This run uses the IHP SG13G2 PDK with a modified .lib file. The gates' delay, capacitance and power values were changed, so the results differ from those of the original IHP SG13G2. The other PDK files (.lef, .gds, wire RC) are unchanged.

--- config.mk ---
export PLATFORM = ihp-sg13g2
export DESIGN_NAME = psum_ofifo_flat
export DESIGN_NICKNAME = d
export VERILOG_FILES = /design/src/rtl/psum_ofifo_if.sv /design/src/rtl/psum_ofifo.sv /design/src/flat_wrapper.sv
export SDC_FILE = /design/constraint.sdc
export NUM_CORES = 2
export LEC_CHECK = 0
export BUFFER_PORTS_ARGS = -buffer_cell sg13g2_buf_2
export CAP_MARGIN = 20
export CORE_ASPECT_RATIO = 0.6
export CORE_MARGIN = 20
export CORE_UTILIZATION = 55
export CTS_CLUSTER_SIZE = 4
export DETAILED_ROUTE_END_ITERATION = 10
export LIB_FILES = /design/modified/sg13g2_stdcell_typ_1p20V_25C.lib
export PLACE_DENSITY = 0.75
export SLEW_MARGIN = 20
export SYNTH_ARGS = -nofsm -noshare
export SYNTH_HDL_FRONTEND = slang
export SYNTH_SLANG_ARGS = --single-unit
--- constraint.sdc ---
create_clock -name clk -period 2 [get_ports clk]
set_clock_uncertainty 0.1 [all_clocks]
set_input_delay 0.2 -clock clk [delete_from_list [all_inputs] [get_ports clk]]
set_output_delay 0.2 -clock clk [all_outputs]
set_load 0.01 [all_outputs]
--- src/rtl/psum_ofifo_if.sv ---
// Handshake bundle between the MAC column array, psum_ofifo and the readout stage.
// master drives psums/strobes/pop; slave is the collector itself.
interface psum_ofifo_if #(
   parameter int unsigned col     = 8,
   parameter int unsigned bw_psum = 22
);
   logic [col*bw_psum-1:0] in;
   logic [col-1:0]         wr;
   logic                   rd;
   logic [col*bw_psum-1:0] out;
   logic                   o_valid;
   logic                   o_full;
   logic                   o_ready;
   logic                   o_overflow;
   logic                   o_underflow;

   modport master (
      output in, wr, rd,
      input  out, o_valid, o_full, o_ready, o_overflow, o_underflow
   );

   modport slave (
      input  in, wr, rd,
      output out, o_valid, o_full, o_ready, o_overflow, o_underflow
   );
endinterface

--- src/rtl/psum_ofifo.sv ---
// Output collector behind the MAC column array. One independent FIFO lane per column
// absorbs the staggered per-column psum writes; a row is popped only when every lane has
// data, so the readout stage always sees one aligned psum per column.
module psum_ofifo #(
   parameter int unsigned col      = 8,
   parameter int unsigned bw_psum  = 22,
   parameter int unsigned depth    = 16,
   parameter int unsigned lg_depth = 4
) (
   input logic        clk,
   input logic        reset,
   psum_ofifo_if.slave bus
);

   typedef logic [lg_depth:0] ptr_t;

   // Extra MSB on the pointers distinguishes full from empty when the low bits match.
   ptr_t                   wr_ptr_q [col];
   ptr_t                   rd_ptr_q [col];
   logic [bw_psum-1:0]     mem_q    [col][depth];
   logic [col*bw_psum-1:0] out_q;
   logic                   overflow_q;
   logic                   underflow_q;

   logic [col-1:0] empty;
   logic [col-1:0] full;
   logic [col-1:0] wr_acc;
   logic [col-1:0] wr_drop;
   logic           valid;
   logic           rd_acc;

   // Per-lane occupancy status and write acceptance, from pointers only.
   always_comb begin
      empty   = '0;
      full    = '0;
      wr_acc  = '0;
      wr_drop = '0;
      for (int i = 0; i < col; i++) begin
         empty[i] = (wr_ptr_q[i] == rd_ptr_q[i]);
         full[i]  = (wr_ptr_q[i][lg_depth-1:0] == rd_ptr_q[i][lg_depth-1:0]) &&
                    (wr_ptr_q[i][lg_depth] != rd_ptr_q[i][lg_depth]);
      end
      valid  = ~|empty;
      rd_acc = bus.rd & valid;
      for (int i = 0; i < col; i++) begin
         // A full lane still takes the write when the same cycle pops its head.
         wr_acc[i]  = bus.wr[i] & (~full[i] | rd_acc);
         wr_drop[i] = bus.wr[i] & full[i] & ~rd_acc;
      end
   end

   // Pointers, registered output row and sticky error flags.
   always_ff @(posedge clk or negedge reset) begin
      if (!reset) begin
         for (int i = 0; i < col; i++) begin
            wr_ptr_q[i] <= '0;
            rd_ptr_q[i] <= '0;
         end
         out_q       <= '0;
         overflow_q  <= 1'b0;
         underflow_q <= 1'b0;
      end else begin
         for (int i = 0; i < col; i++) begin
            if (wr_acc[i]) wr_ptr_q[i] <= wr_ptr_q[i] + ptr_t'(1);
            if (rd_acc) begin
               rd_ptr_q[i] <= rd_ptr_q[i] + ptr_t'(1);
               out_q[i*bw_psum +: bw_psum] <= mem_q[i][rd_ptr_q[i][lg_depth-1:0]];
            end
         end
         if (|wr_drop) overflow_q <= 1'b1;
         if (bus.rd && !valid) underflow_q <= 1'b1;
      end
   end

   // Lane storage; deliberately not reset, contents are qualified by the pointers.
   always_ff @(posedge clk) begin
      for (int i = 0; i < col; i++) begin
         if (wr_acc[i]) mem_q[i][wr_ptr_q[i][lg_depth-1:0]] <= bus.in[i*bw_psum +: bw_psum];
      end
   end

   assign bus.out         = out_q;
   assign bus.o_valid     = valid;
   assign bus.o_full      = |full;
   assign bus.o_ready     = ~|full;
   assign bus.o_overflow  = overflow_q;
   assign bus.o_underflow = underflow_q;

endmodule

--- src/flat_wrapper.sv ---
// flat-port wrapper written by rule: the top's interface ports become plain ports
module psum_ofifo_flat 
#(
   parameter int unsigned col      = 8,
   parameter int unsigned bw_psum  = 22,
   parameter int unsigned depth    = 16,
   parameter int unsigned lg_depth = 4
)
  (clk, reset, bus_in, bus_wr, bus_rd, bus_out, bus_o_valid, bus_o_full, bus_o_ready, bus_o_overflow, bus_o_underflow);
  psum_ofifo_if #(.col(col), .bw_psum(bw_psum)) bus_i ();
  input logic clk;
  input logic reset;
  input wire logic [$bits(bus_i.in)-1:0] bus_in;
  input wire logic [$bits(bus_i.wr)-1:0] bus_wr;
  input wire logic [$bits(bus_i.rd)-1:0] bus_rd;
  output wire logic [$bits(bus_i.out)-1:0] bus_out;
  output wire logic [$bits(bus_i.o_valid)-1:0] bus_o_valid;
  output wire logic [$bits(bus_i.o_full)-1:0] bus_o_full;
  output wire logic [$bits(bus_i.o_ready)-1:0] bus_o_ready;
  output wire logic [$bits(bus_i.o_overflow)-1:0] bus_o_overflow;
  output wire logic [$bits(bus_i.o_underflow)-1:0] bus_o_underflow;
  assign bus_i.in = bus_in;
  assign bus_i.wr = bus_wr;
  assign bus_i.rd = bus_rd;
  assign bus_out = bus_i.out;
  assign bus_o_valid = bus_i.o_valid;
  assign bus_o_full = bus_i.o_full;
  assign bus_o_ready = bus_i.o_ready;
  assign bus_o_overflow = bus_i.o_overflow;
  assign bus_o_underflow = bus_i.o_underflow;
  psum_ofifo #(.col(col), .bw_psum(bw_psum), .depth(depth), .lg_depth(lg_depth)) u_core (.clk(clk), .reset(reset), .bus(bus_i));
endmodule
--- ihp-sg13g2_excerpts/config.mk ---
# From ihp-sg13g2/config.mk (excerpt)
# A value set with ?= is a default, which the design's own settings replace.
export DONT_USE_CELLS += \
sg13g2_lgcp_1 \
sg13g2_sighold \
sg13g2_slgcp_1 \
sg13g2_dfrbp_2
export IO_PLACER_V ?= Metal2
export IO_PLACER_H ?= Metal3
export MIN_ROUTING_LAYER    ?= Metal2
export MAX_ROUTING_LAYER    ?= Metal5
--- ihp-sg13g2_excerpts/tech.lef ---
# From ihp-sg13g2/lef/sg13g2_tech.lef (excerpt)
LAYER Metal1
  TYPE ROUTING ;
  DIRECTION HORIZONTAL ;
  PITCH 0.42 ;
  WIDTH 0.16 ;
END Metal1
LAYER Metal2
  TYPE ROUTING ;
  DIRECTION VERTICAL ;
  PITCH 0.48 ;
  WIDTH 0.20 ;
END Metal2
LAYER Metal3
  TYPE ROUTING ;
  DIRECTION HORIZONTAL ;
  PITCH 0.42 ;
  WIDTH 0.20 ;
END Metal3
LAYER Metal4
  TYPE ROUTING ;
  DIRECTION VERTICAL ;
  PITCH 0.48 ;
  WIDTH 0.20 ;
END Metal4
LAYER Metal5
  TYPE ROUTING ;
  DIRECTION HORIZONTAL ;
  PITCH 0.42 ;
  WIDTH 0.20 ;
END Metal5
# From ihp-sg13g2/lef/sg13g2_stdcell.lef (excerpt)
SITE CoreSite
  CLASS CORE ;
  SIZE 0.48 BY 3.78 ;
END CoreSite
--- ihp-sg13g2_excerpts/setRC.tcl ---
# From ihp-sg13g2/setRC.tcl (excerpt)
# kohm/um and pF/um, for estimates until the routed wires are extracted.
set_layer_rc -layer Metal2 -resistance 2.53519E-03 -capacitance 1.69121E-04
set_layer_rc -layer Metal3 -resistance 1.54329E-03 -capacitance 1.82832E-04
set_layer_rc -layer Metal4 -resistance 6.31424E-04 -capacitance 1.66454E-04
set_layer_rc -layer Metal5 -resistance 6.84051E-04 -capacitance 8.57431E-05
set_wire_rc -signal -resistance 2.07259E-03 -capacitance 1.73072E-04
set_wire_rc -clock -resistance 2.48603E-03 -capacitance 1.44812E-04
--- ihp-sg13g2_excerpts/modified/cells.lib ---
/* Modified .lib (not the original IHP SG13G2 values) */
/* Excerpt of the modified library that the flow read. Cells: for some kinds of gate, the type with
   the most instances after synthesis. Some cells of the worst setup path after layout are included.
   Some of that path's arcs have their delay table, with only the index points near the path's slews
   and loads. Of an arc's conditions, only those that set its delay on the path are kept. The other
   tables are samples, cut to their first index points. Other cells, attributes and tables are
   omitted. */
/* /design/modified/sg13g2_stdcell_typ_1p20V_25C.lib (modified) */
library (sg13g2_stdcell_typ_1p20V_25C) {
  delay_model : table_lookup;
  capacitive_load_unit (1,pf);
  leakage_power_unit : "1pW";
  time_unit : "1ns";
  voltage_unit : "1V";
  nom_voltage : 1.2;
  power_lut_template (POWER_7x7ds1) {
    variable_1 : input_transition_time;
    variable_2 : total_output_net_capacitance;
  }
  lu_table_template (TIMING_DELAY_7x7ds1) {
    variable_1 : input_net_transition;
    variable_2 : total_output_net_capacitance;
  }
  power_lut_template (passive_POWER_7x1ds1) {
    variable_1 : input_transition_time;
  }
  cell (sg13g2_a22oi_1) {
    area : 10.8486;
    cell_leakage_power : 119.424;
    pin (Y) {
      direction : "output";
      function : "!((A1*A2)+(B1*B2))";
      timing () {
        related_pin : "A1";
        timing_sense : negative_unate;
        timing_type : combinational;
        cell_rise (TIMING_DELAY_7x7ds1) {
          index_1 ("0.0186, 0.0966");
          index_2 ("0.001, 0.0234");
          values ( \
            "0.0443417, 0.152151", \
            "0.067263, 0.179462" \
          );
        }
      }
    }
    pin (A1) {
      direction : "input";
      capacitance : 0.00338293;
      rise_capacitance : 0.00335782;
      fall_capacitance : 0.00340805;
    }
    pin (A2) {
      direction : "input";
      capacitance : 0.0033743;
      rise_capacitance : 0.0034303;
      fall_capacitance : 0.00331832;
    }
    pin (B1) {
      direction : "input";
      capacitance : 0.00331128;
      rise_capacitance : 0.0034608;
      fall_capacitance : 0.00316176;
    }
    pin (B2) {
      direction : "input";
      capacitance : 0.00328678;
      rise_capacitance : 0.00335588;
      fall_capacitance : 0.00321768;
    }
  }
  cell (sg13g2_and2_1) {
    area : 9.072;
    cell_leakage_power : 74.3094;
    pin (X) {
      direction : "output";
      function : "(A*B)";
      timing () {
        related_pin : "A";
        timing_sense : positive_unate;
        timing_type : combinational;
        cell_rise (TIMING_DELAY_7x7ds1) {
          index_1 ("0.0186, 0.0966");
          index_2 ("0.001, 0.0234, 0.039");
          values ( \
            "0.0656345, 0.133731, 0.176997", \
            "0.0975023, 0.166563, 0.209753" \
          );
        }
      }
    }
    pin (A) {
      direction : "input";
      capacitance : 0.00274596;
      rise_capacitance : 0.00274792;
      fall_capacitance : 0.002744;
    }
    pin (B) {
      direction : "input";
      capacitance : 0.00273901;
      rise_capacitance : 0.00279666;
      fall_capacitance : 0.00268136;
    }
  }
  cell (sg13g2_buf_1) {
    area : 7.2576;
    cell_leakage_power : 79.4282;
    pin (X) {
      direction : "output";
      function : "A";
      timing () {
        related_pin : "A";
        timing_sense : positive_unate;
        timing_type : combinational;
        cell_rise (TIMING_DELAY_7x7ds1) {
          index_1 ("0.0186, 0.0966, 0.174, 0.3294, 0.6408");
          index_2 ("0.0648, 0.108, 0.18, 0.3");
          values ( \
            "0.163881, 0.249188, 0.391365, 0.628115", \
            "0.18793, 0.273367, 0.415475, 0.652455", \
            "0.203258, 0.288581, 0.430904, 0.66759", \
            "0.225636, 0.310859, 0.453044, 0.689949", \
            "0.258182, 0.343088, 0.485183, 0.721793" \
          );
        }
      }
      internal_power () {
        related_pin : "A";
        rise_power (POWER_7x7ds1) {
          index_1 ("0.0186, 0.0966");
          index_2 ("0.001, 0.0234, 0.039");
          values ( \
            "0.00451439, 0.00483829, 0.00482997", \
            "0.00430001, 0.0045655, 0.00462617" \
          );
        }
      }
    }
    pin (A) {
      direction : "input";
      capacitance : 0.00298767;
      rise_capacitance : 0.0030264;
      fall_capacitance : 0.00294895;
    }
  }
  cell (sg13g2_dfrbpq_1) {
    area : 48.9888;
    cell_leakage_power : 525.831;
    pin (Q) {
      direction : "output";
      function : "IQ";
      timing () {
        related_pin : "CLK";
        timing_sense : non_unate;
        timing_type : rising_edge;
        cell_rise (TIMING_DELAY_7x7ds1) {
          index_1 ("0.0186, 0.0966");
          index_2 ("0.001, 0.0234");
          values ( \
            "0.112545, 0.15952", \
            "0.139596, 0.186985" \
          );
        }
      }
    }
    pin (CLK) {
      direction : "input";
      capacitance : 0.00390525;
      rise_capacitance : 0.00418678;
      fall_capacitance : 0.00357679;
      internal_power () {
        rise_power (passive_POWER_7x1ds1) {
          index_1 ("0.0186, 0.0966, 0.174");
          values ( \
            "0.0131457, 0.012686, 0.0127174" \
          );
        }
      }
    }
    pin (D) {
      direction : "input";
      capacitance : 0.00200166;
      rise_capacitance : 0.00198744;
      fall_capacitance : 0.00201591;
    }
    pin (RESET_B) {
      direction : "input";
      capacitance : 0.00717219;
      rise_capacitance : 0.00718619;
      fall_capacitance : 0.00716052;
    }
    ff (IQ,IQN) {
      clear : "RESET_B'";
      clocked_on : "CLK";
      next_state : "D";
    }
  }
  cell (sg13g2_inv_1) {
    area : 5.4432;
    cell_leakage_power : 55.4428;
    pin (Y) {
      direction : "output";
      function : "!(A)";
      timing () {
        related_pin : "A";
        timing_sense : negative_unate;
        timing_type : combinational;
        cell_rise (TIMING_DELAY_7x7ds1) {
          index_1 ("0.0186, 0.0966");
          index_2 ("0.001, 0.0234");
          values ( \
            "0.0133671, 0.055183", \
            "0.0258917, 0.0827964" \
          );
        }
      }
    }
    pin (A) {
      direction : "input";
      capacitance : 0.00412913;
      rise_capacitance : 0.00420365;
      fall_capacitance : 0.00405462;
    }
  }
  cell (sg13g2_mux2_1) {
    area : 18.144;
    cell_leakage_power : 125.633;
    pin (X) {
      direction : "output";
      function : "(!S*A0)+(S*A1)";
      timing () {
        related_pin : "A1";
        timing_sense : positive_unate;
        timing_type : combinational;
        cell_fall (TIMING_DELAY_7x7ds1) {
          index_1 ("0.0186, 0.0966");
          index_2 ("0.001, 0.0234, 0.039");
          values ( \
            "0.059166, 0.104778, 0.127664", \
            "0.0784917, 0.124707, 0.147711" \
          );
        }
      }
      internal_power () {
        related_pin : "S";
        rise_power (POWER_7x7ds1) {
          index_1 ("0.0186, 0.0966, 0.174");
          index_2 ("0.001, 0.0234");
          values ( \
            "0.0108014, 0.0112543", \
            "0.0106927, 0.0111226", \
            "0.0106555, 0.0110012" \
          );
        }
      }
    }
    pin (A0) {
      direction : "input";
      capacitance : 0.00347569;
      rise_capacitance : 0.00352876;
      fall_capacitance : 0.0034226;
    }
    pin (A1) {
      direction : "input";
      capacitance : 0.00360576;
      rise_capacitance : 0.00365862;
      fall_capacitance : 0.0035529;
    }
    pin (S) {
      direction : "input";
      capacitance : 0.00631289;
      rise_capacitance : 0.00637074;
      fall_capacitance : 0.00625504;
    }
  }
  cell (sg13g2_mux4_1) {
    area : 38.1024;
    pin (X) {
      direction : "output";
      function : "(A0*(!S0*!S1))+(A1*(S0*!S1))+(A2*(!S0*S1))+(A3*(S0*S1))";
      timing () {
        related_pin : "A3";
        timing_sense : positive_unate;
        timing_type : combinational;
        cell_fall (TIMING_DELAY_7x7ds1) {
          index_1 ("0.0186, 0.0966, 0.174");
          index_2 ("0.001, 0.0234, 0.039");
          values ( \
            "0.104704, 0.154081, 0.178506", \
            "0.123359, 0.17265, 0.197232", \
            "0.138559, 0.188183, 0.212655" \
          );
        }
      }
      timing () {
        related_pin : "S0";
        timing_sense : negative_unate;
        timing_type : combinational;
        when : "(A2 * !A3 * S1)";
        cell_fall (TIMING_DELAY_7x7ds1) {
          index_1 ("0.3294, 0.6408, 1.263");
          index_2 ("0.001, 0.0234");
          values ( \
            "0.181077, 0.230197", \
            "0.214945, 0.264228", \
            "0.264123, 0.313733" \
          );
        }
      }
    }
    pin (A0) {
      direction : "input";
      capacitance : 0.003478;
      rise_capacitance : 0.00353235;
      fall_capacitance : 0.00342365;
    }
    pin (A1) {
      direction : "input";
      capacitance : 0.00344968;
      rise_capacitance : 0.00350069;
      fall_capacitance : 0.00339867;
    }
    pin (A2) {
      direction : "input";
      capacitance : 0.00347631;
      rise_capacitance : 0.0035285;
      fall_capacitance : 0.00342413;
    }
    pin (A3) {
      direction : "input";
      capacitance : 0.00355351;
      rise_capacitance : 0.00360424;
      fall_capacitance : 0.00350277;
    }
    pin (S0) {
      direction : "input";
      capacitance : 0.010311;
      rise_capacitance : 0.0122883;
      fall_capacitance : 0.00833363;
    }
    pin (S1) {
      direction : "input";
      capacitance : 0.00627256;
      rise_capacitance : 0.00634163;
      fall_capacitance : 0.0062035;
    }
  }
  cell (sg13g2_nand3_1) {
    area : 9.072;
    cell_leakage_power : 64.5168;
    pin (Y) {
      direction : "output";
      function : "!(A*B*C)";
      timing () {
        related_pin : "A";
        timing_sense : negative_unate;
        timing_type : combinational;
        cell_rise (TIMING_DELAY_7x7ds1) {
          index_1 ("0.0186, 0.0966");
          index_2 ("0.001, 0.0234, 0.039");
          values ( \
            "0.0153712, 0.0536323, 0.0795756", \
            "0.0295765, 0.0794208, 0.106198" \
          );
        }
      }
    }
    pin (A) {
      direction : "input";
      capacitance : 0.00270698;
      rise_capacitance : 0.0027408;
      fall_capacitance : 0.00267317;
    }
    pin (B) {
      direction : "input";
      capacitance : 0.00282892;
      rise_capacitance : 0.00292802;
      fall_capacitance : 0.00272983;
    }
    pin (C) {
      direction : "input";
      capacitance : 0.00280042;
      rise_capacitance : 0.00291423;
      fall_capacitance : 0.0026866;
    }
  }
  cell (sg13g2_nor2b_1) {
    area : 9.072;
    cell_leakage_power : 112.022;
    pin (Y) {
      direction : "output";
      function : "!(A+!B_N)";
      timing () {
        related_pin : "A";
        timing_sense : negative_unate;
        timing_type : combinational;
        cell_rise (TIMING_DELAY_7x7ds1) {
          index_1 ("0.0186, 0.0966");
          index_2 ("0.001, 0.0234");
          values ( \
            "0.0236657, 0.112619", \
            "0.0390302, 0.136251" \
          );
        }
      }
    }
    pin (A) {
      direction : "input";
      capacitance : 0.00312812;
      rise_capacitance : 0.0032072;
      fall_capacitance : 0.00304905;
    }
    pin (B_N) {
      direction : "input";
      capacitance : 0.00242455;
      rise_capacitance : 0.00245686;
      fall_capacitance : 0.00239224;
    }
  }
  cell (sg13g2_o21ai_1) {
    area : 9.072;
    cell_leakage_power : 87.3816;
    pin (Y) {
      direction : "output";
      function : "!((A1+A2)*B1)";
      timing () {
        related_pin : "A1";
        timing_sense : negative_unate;
        timing_type : combinational;
        cell_rise (TIMING_DELAY_7x7ds1) {
          index_1 ("0.0186, 0.0966");
          index_2 ("0.001, 0.0234");
          values ( \
            "0.0561469, 0.187847", \
            "0.0800926, 0.215067" \
          );
        }
      }
    }
    pin (A1) {
      direction : "input";
      capacitance : 0.0034727;
      rise_capacitance : 0.00356811;
      fall_capacitance : 0.00337729;
    }
    pin (A2) {
      direction : "input";
      capacitance : 0.00344082;
      rise_capacitance : 0.00363337;
      fall_capacitance : 0.00324827;
    }
    pin (B1) {
      direction : "input";
      capacitance : 0.00330592;
      rise_capacitance : 0.00339861;
      fall_capacitance : 0.00321323;
    }
  }
  cell (sg13g2_or4_1) {
    area : 14.5152;
    cell_leakage_power : 81.9119;
    pin (X) {
      direction : "output";
      function : "(A+B+C+D)";
      timing () {
        related_pin : "A";
        timing_sense : positive_unate;
        timing_type : combinational;
        cell_rise (TIMING_DELAY_7x7ds1) {
          index_1 ("0.0186, 0.0966");
          index_2 ("0.001, 0.0234");
          values ( \
            "0.0412055, 0.0836865", \
            "0.0674843, 0.109872" \
          );
        }
      }
    }
    pin (A) {
      direction : "input";
      capacitance : 0.0034936;
      rise_capacitance : 0.00351138;
      fall_capacitance : 0.00347582;
    }
    pin (B) {
      direction : "input";
      capacitance : 0.00337115;
      rise_capacitance : 0.00341854;
      fall_capacitance : 0.00332378;
    }
    pin (C) {
      direction : "input";
      capacitance : 0.00332693;
      rise_capacitance : 0.00339575;
      fall_capacitance : 0.00325812;
    }
    pin (D) {
      direction : "input";
      capacitance : 0.00321609;
      rise_capacitance : 0.00335687;
      fall_capacitance : 0.00307531;
    }
  }
  cell (sg13g2_tiehi) {
    area : 7.2576;
    cell_leakage_power : 34.8397;
    pin (L_HI) {
      direction : "output";
      function : "1";
    }
  }
  cell (sg13g2_xnor2_1) {
    area : 14.5152;
    cell_leakage_power : 144.128;
    pin (Y) {
      direction : "output";
      function : "!(A^B)";
      timing () {
        related_pin : "A";
        timing_sense : non_unate;
        timing_type : combinational;
        cell_rise (TIMING_DELAY_7x7ds1) {
          index_1 ("0.0186, 0.0966");
          index_2 ("0.001, 0.0234, 0.039");
          values ( \
            "0.0516763, 0.177094, 0.26253", \
            "0.0778409, 0.207654, 0.293435" \
          );
        }
      }
    }
    pin (A) {
      direction : "input";
      capacitance : 0.00697102;
      rise_capacitance : 0.00701218;
      fall_capacitance : 0.00692986;
    }
    pin (B) {
      direction : "input";
      capacitance : 0.0063095;
      rise_capacitance : 0.00633592;
      fall_capacitance : 0.00628309;
    }
  }
}
(results with the modified .lib)
Word-level counts from Yosys, hierarchy flattened
Memory sizes are Yosys's and may differ from the RTL's.
Cells that the tools add are included.
{"block": "classes", "reduce_logical": 22, "bitwise_logic": 58, "shift": 0, "div_mod_pow": 0, "n_mux": 56, "eq_ne": 24, "n_addsub": 16, "n_mul": 0, "n_lt_le_gt_ge": 24}
{"cell": "352-bit 2-to-1 mux", "count": 8}
{"cell": "22-bit binary-select mux with 4-bit select", "count": 8}
{"cell": "22-bit demux with 4-bit select", "count": 8}
{"cell": "22-bit 2-to-1 mux", "count": 24}
{"cell": "5-bit by 1-bit adder with 5-bit output, second input constant", "count": 16}
{"cell": "5-bit greater-or-equal comparator, second input constant", "count": 16}
{"cell": "4-bit inverter with 5-bit output", "count": 16}
{"cell": "5-bit == test", "count": 8}
{"cell": "5-bit by 1-bit less-than comparator with 1-bit output, second input constant", "count": 8}
{"cell": "4-bit == test", "count": 8}
{"cell": "1-bit bitwise AND", "count": 25}
{"cell": "8-bit OR reduction", "count": 3}
{"cell": "1-bit logical AND", "count": 17}
{"cell": "1-bit inverter", "count": 9}
{"cell": "1-bit 2-to-1 mux", "count": 8}
{"cell": "1-bit inequality test", "count": 8}
{"cell": "1-bit OR", "count": 8}
{"cell": "1-bit logical NOT", "count": 2}
{"block": "word_totals", "ram_bits": 2816, "output_inout_bits": 181, "ff_bits": 258, "latchBits": 0, "inputBits": 187, "word_cells": 220, "n_memories": 1, "romBits": 0}
{"memory": "u_core.mem_q", "depth": 8, "word_bits": 352, "rd": 8, "rd_ports_with_merged_regs": 0, "wr": 8, "line": "psum_ofifo.sv:20", "text": "logic [bw_psum-1:0] mem_q [col][depth];"}

Logic depth before layout (Yosys ltp)
{"block": "logic_depth", "depth_word": 8, "depth_mapped": 15, "ltp_nobuf": 8}

Least setup slack after synthesis
No wires, ideal clock.
{"block": "synth_path", "path_kind": "register -> register", "start": "register u_core.rd_ptr_q[38] in the netlist's numbering", "end": "memory u_core.mem_q[0][507] in the netlist's numbering", "slack_ns": 0.584, "t_required_ns": 1.815, "setup_ns": 0.085, "synth_period_minus_slack_ns": 1.416, "arrival_time_ns": 1.231, "stages_incl_launch_ff": 15, "n_path_buf": 7, "path_cell_list": "dfrbpq_1 -> buf_16 -> xor2_1 -> nor4_2 -> a22oi_1 -> nand4_1 -> buf_4 -> buf_16 -> o21ai_1 -> buf_4 -> buf_16 -> and4_2 -> buf_8 -> buf_16 -> mux2_2"}
{"element": "start: declaration", "line": "psum_ofifo.sv:19", "text": "ptr_t rd_ptr_q [col];"}
{"element": "start signal: indexed assignment", "line": "psum_ofifo.sv:66", "text": "rd_ptr_q[i] <= rd_ptr_q[i] + ptr_t'(1);"}
{"element": "end: declaration", "line": "psum_ofifo.sv:20"}

Worst setup path in the final report
{"block": "layout_path", "start": "register u_core.rd_ptr_q[15] in the netlist's numbering", "end": "register u_core.out_q[102], in the netlist u_core.bus.out[102]"}
{"block": "layout_via", "elab_chain_cells": 4, "word_cells_on_any_way": 8, "classes_between": "eq/ne: 1; mux: 3; bitwise: 2; reduce/logical: 2"}
{"element": "4-bit inverter with 5-bit output (not written as such) / 5-bit == test (equally long branches)", "line": "psum_ofifo.sv:67, psum_ofifo.sv:39"}
{"element": "22-bit binary-select mux with 4-bit select / 8-bit OR reduction (equally long branches)", "line": "psum_ofifo.sv:67, psum_ofifo.sv:43"}
{"element": "22-bit 2-to-1 mux (not written as such) / 1-bit logical NOT (equally long branches)", "line": "psum_ofifo.sv:67, psum_ofifo.sv:43"}
{"element": "22-bit 2-to-1 mux (not written as such) / 1-bit bitwise AND (equally long branches)", "line": "psum_ofifo.sv:67, psum_ofifo.sv:44"}
{"element": "end signal: indexed assignment", "line": "psum_ofifo.sv:67", "text": "out_q[i*bw_psum +: bw_psum] <= mem_q[i][rd_ptr_q[i][lg_depth-1:0]];"}
{"element": "end: declaration", "line": "psum_ofifo.sv:21", "text": "logic [col*bw_psum-1:0] out_q;"}
Several ways; a longest one is shown, not always the timed one. The select of a mux whose other input is x is not followed.
A chain may end at the register's enable or synchronous reset.

Cells and area after synthesis, for the excerpt's cell types
{"lib_cell": "dfrbpq_1", "count": 3074, "area_um2": 150591.6}
{"lib_cell": "mux2_1", "count": 2956, "area_um2": 53633.7}
{"lib_cell": "mux4_1", "count": 880, "area_um2": 33530.1}
{"lib_cell": "buf_1", "count": 582, "area_um2": 4223.9}
{"lib_cell": "xnor2_1", "count": 85, "area_um2": 1233.8}
{"lib_cell": "nand3_1", "count": 68, "area_um2": 616.9}
{"lib_cell": "nor2b_1", "count": 29, "area_um2": 263.1}
{"lib_cell": "and2_1", "count": 18, "area_um2": 163.3}
{"lib_cell": "inv_1", "count": 13, "area_um2": 70.8}
{"lib_cell": "o21ai_1", "count": 9, "area_um2": 81.6}
{"lib_cell": "a22oi_1", "count": 8, "area_um2": 86.8}
{"lib_cell": "or4_1", "count": 4, "area_um2": 58.1}
{"lib_cell": "tiehi", "count": 1, "area_um2": 7.3}
{"lib_cell": "other types (23)", "count": 769, "area_um2": 12673.6}
{"lib_cell": "all cells", "count": 8496, "area_um2": 257234.4}

Slew, load and delay along the final worst setup path
Extracted parasitics: loads include the wires, and delays are computed at the effective capacitance, not at the whole load.
{"block": "layout_launch", "path_kind": "register -> register", "launch_clock_arrival_ns": 0.3697}
{"lib_cell": "dfrbpq_1", "pins": "CLK -> Q", "edge_in_out": "rise -> rise", "wire_delay_in_ns": 0.0000, "in_slew_ns": 0.0148, "fanout": 2, "output_load_pF": 0.0151, "arc_delay_ns": 0.1406, "t_out_ns": 0.5103}
{"lib_cell": "buf_1", "pins": "A -> X", "edge_in_out": "rise -> rise", "wire_delay_in_ns": 0.0002, "in_slew_ns": 0.0500, "fanout": 7, "output_load_pF": 0.0706, "arc_delay_ns": 0.1837, "t_out_ns": 0.6941}
{"lib_cell": "buf_1", "pins": "A -> X", "edge_in_out": "rise -> rise", "wire_delay_in_ns": 0.0023, "in_slew_ns": 0.2066, "fanout": 6, "output_load_pF": 0.0920, "arc_delay_ns": 0.2604, "t_out_ns": 0.9568}
{"lib_cell": "buf_1", "pins": "A -> X", "edge_in_out": "rise -> rise", "wire_delay_in_ns": 0.0026, "in_slew_ns": 0.2678, "fanout": 8, "output_load_pF": 0.1409, "arc_delay_ns": 0.3643, "t_out_ns": 1.3237}
{"lib_cell": "buf_1", "pins": "A -> X", "edge_in_out": "rise -> rise", "wire_delay_in_ns": 0.0048, "in_slew_ns": 0.4077, "fanout": 8, "output_load_pF": 0.1273, "arc_delay_ns": 0.3558, "t_out_ns": 1.6842}
{"lib_cell": "mux4_1", "pins": "S0 -> X", "edge_in_out": "rise -> fall", "wire_delay_in_ns": 0.0018, "in_slew_ns": 0.3684, "fanout": 1, "output_load_pF": 0.0186, "arc_delay_ns": 0.2237, "t_out_ns": 1.9098}
{"lib_cell": "mux4_1", "pins": "A3 -> X", "edge_in_out": "fall -> fall", "wire_delay_in_ns": 0.0005, "in_slew_ns": 0.0578, "fanout": 1, "output_load_pF": 0.0107, "arc_delay_ns": 0.1353, "t_out_ns": 2.0456}
{"lib_cell": "mux2_1", "pins": "A1 -> X", "edge_in_out": "fall -> fall", "wire_delay_in_ns": 0.0002, "in_slew_ns": 0.0414, "fanout": 1, "output_load_pF": 0.0079, "arc_delay_ns": 0.0790, "t_out_ns": 2.1247}
{"block": "layout_capture", "arrival_time_ns": 2.1248, "t_required_ns": 2.1821, "slack_ns": 0.0573}

(results with the modified .lib)
==> metrics <==
status finished, violations left; failing checks fanout limit; Iter 0 DRT Violations about 3,100; RSZ-0062 raised after global routing true; Avg Cell Area, Syn 30.3 sq um; layout net count 13,500; Worst-Skew Late Latency 390 ps; Syn Std Cell Area around 0.26 sq mm; Via-to-Cell Ratio roughly 6.1; crit path max fanout 8; pwr dens ~1000 mW/mm^2; CTS Sinks 3,074; crit path time final 1940 ps; initial core utilization 0.555; htree depth 7; Yosys cell types 36; initial antenna violation count 19; row count around 140; Remaining Overflow, GRT 0; most frequent cells in the layout 3,057 x dfrbpq_1, 2,956 x mux2_1, 2,816 x tiehi, 944 x buf_16, 913 x buf_1; Slew @ Worst Pin approximately 480 ps; WP data arrival between 2000 and 2500 ps; Hold Crit Class reg2reg; GRT Overall Usage 0.122; die height approximately 570 microns; commonest non-fill, non-tap cell in the layout dfrbpq_1; footprint of the multi-input gates between 0.09 and 0.1 sq mm; fraction of layout cells with a size suffix above 1 0.144; Synth area leaders dfrbpq_1 59%, mux2_1 21%, mux4_1 13%; first-pass iteration count of the detailed router 5; Slew Viols, Final 0; YS warnings 1; largest net degree at the start of global routing 17; Seq. cell area around 0.15 sq mm; buffer levels on the longest clock path 4; Leak 7810 nW; WHS Path Cells 1; Final WS setup 57.3 ps; sequential area share after synthesis 0.585; routed wire length per instance just under 40 microns; Fillers approximately 17,000; max-fanout violation count 8; Cells after DPL 12,000; final hold vios 0; die area roughly 0.53 sq mm; max cap viols 0; post-synthesis cell count approximately 8,500; Setup CP Type reg2reg; HPWL Detailed between 300,000 and 400,000 microns; Reg2Reg Depth 7; number of synthesized register bits ~3,000; global-route wire length before repair 764,000 microns; DR WL Metal4 ~6200 microns; Metal2 WL ~260,000 microns; Synth top area share 0.585; non-filler cells, final ~13,000; worst rel slew slack 0.810; DRC 0; Layout area overhead 28.6%; antenna-violating nets left 0; CTS tree built; vias 81,600; placer congestion estimate approximately 0.48; top routing layer in use Metal5; Worst EP required roughly 2200 ps; maximum VDD drop ~23,000 uV; Reg clk slew, reported paths about 10 ps; # IOs roughly 370; CP Capture Type flip-flop; Metal3 WL between 200,000 and 300,000 microns; post-route clock period utilization 0.971; Die Wd just over 900 microns; vias in the first global route slightly above 90,000; CORE AREA around 0.46 sq mm; WL final around 520,000 microns; Final setup viols 0; num tapcells 0; Peak Freq between 500 and 600 MHz; total CTS buffers a little over 900; clk root buf buf_16; Port Buffers between 300 and 400; pre-CTS setup slack -394 ps; area leader, netlist dfrbpq_1; Setup crit start kind flip-flop
-- logic make-up (layout without fill, tap and decap cells) --
| family | Yosys count | in the layout | synth area share |
|---|---|---|---|
| buffers and inverters | 1099 | 3116 | 0.0536 |
| and+or+nand+nor | 311 | 311 | 0.0118 |
| other | 1 | 2820 | 0.0000282 |
| muxes | 3872 | 3872 | 0.342 |
| AOI/OAI and AO/OA | 20 | 20 | 0.000789 |
| xor gates and xnor gates | 119 | 119 | 0.00671 |
| DFF | 3074 | 3074 | 0.585 |
-- cell type report --
class                   instances  share of cell area
inverters                      15            0.000269
flip-flops and latches       3074               0.455
multi-input cells            4322               0.281
clock inverters                 1           0.0000219
tie cells                    2816              0.0618
clock buffers                 921               0.126
diodes                          4           0.0000658
repair buffers               2179              0.0755
-- critical path, cell delays in order, from the launching register on --
cell and delay [ps]:
dfrbpq_1 140, buf_1 180, buf_1 260, buf_1 360
buf_1 360, mux4_1 220, mux4_1 140, mux2_1 80
-- state kept, by name (all words and copies together) (netlist names) --
name                    flops
u_core.bus.o_overflow       1
u_core.bus.o_underflow      1
u_core.bus.out            176
u_core.mem_q             2816
u_core.rd_ptr_q            40
u_core.wr_ptr_q            40
-- power breakdown --
| group | internal (mW) | switching [mW] |
|---|---|---|
| Clock | 52.8 | 31.2 |
| Sequential | 149 | 12.8 |
| Combinational | 52.1 | 32.2 |
-- synthesized netlist by cell type --
cell type	count
nor2b_1	29
o21ai_1	9
dfrbpq_1	3074
tiehi	1
or4_1	4
buf_1	582
dlygate4sd2_1	2
nand4_1	39
nor2_1	18
nor4_2	2
and3_1	3
a22oi_1	8
nand3b_1	30
xnor2_1	85
inv_2	1
a21oi_1	1
nand2b_1	15
buf_8	281
and4_2	2
buf_4	95
nor3_1	9
and2_1	18
mux2_2	36
nand2_1	51
a21o_1	2
mux2_1	2956
xor2_1	34
mux4_1	880
inv_1	13
nand3_1	68
or2_1	4
buf_16	9
inv_4	1
buf_2	115
and4_1	11
nor4_1	8
-- per-layer routing --
metal   GRT usage  up-vias
Metal1          -    41700
Metal2      0.269    39000
Metal3      0.222      922
Metal4    0.00110       25
Metal5   0.000145        -
-- what timing repair did --
item | CTS | global route
setup endpoints to repair | 1923 | 563
pin swaps | 26 | 11
hold endpoints to repair | 2848 | 0
hold buffers | 347 | 0
resized for setup | 28 | 40
setup buffers | 40 | 49
-- worst paths after layout --
kind	slack [ps]	start	to
hold / removal	110	u_core.bus.out[22]$_DFFE_PN0P_	u_core.bus.out[22]$_DFFE_PN0P_
max in group asynchronous	820	reset	u_core.bus.out[38]$_DFFE_PN0P_
min in group asynchronous	470	reset	u_core.bus.out[58]$_DFFE_PN0P_
setup / recovery	60	u_core.rd_ptr_q[15]$_DFFE_PN0P_	u_core.bus.out[102]$_DFFE_PN0P_
hold reg to reg	110	u_core.bus.out[22]$_DFFE_PN0P_	u_core.bus.out[22]$_DFFE_PN0P_
setup reg to reg	60	u_core.rd_ptr_q[15]$_DFFE_PN0P_	u_core.bus.out[102]$_DFFE_PN0P_
-- through the flow --
step	hold WS, ps	TNS [ps]	utilization	cell area, sq um	power, mW
detailed placement	111	-232810	0.608	282000	244
floorplan	104	0	-	278000	224
finish	112	0	0.713	331000	330
CTS	0.529	0	0.712	330000	329
global placement	110	-292270	0.608	282000	241
global route	34.5	-165	0.713	331000	339
Power figures use the tool's default switching activity.
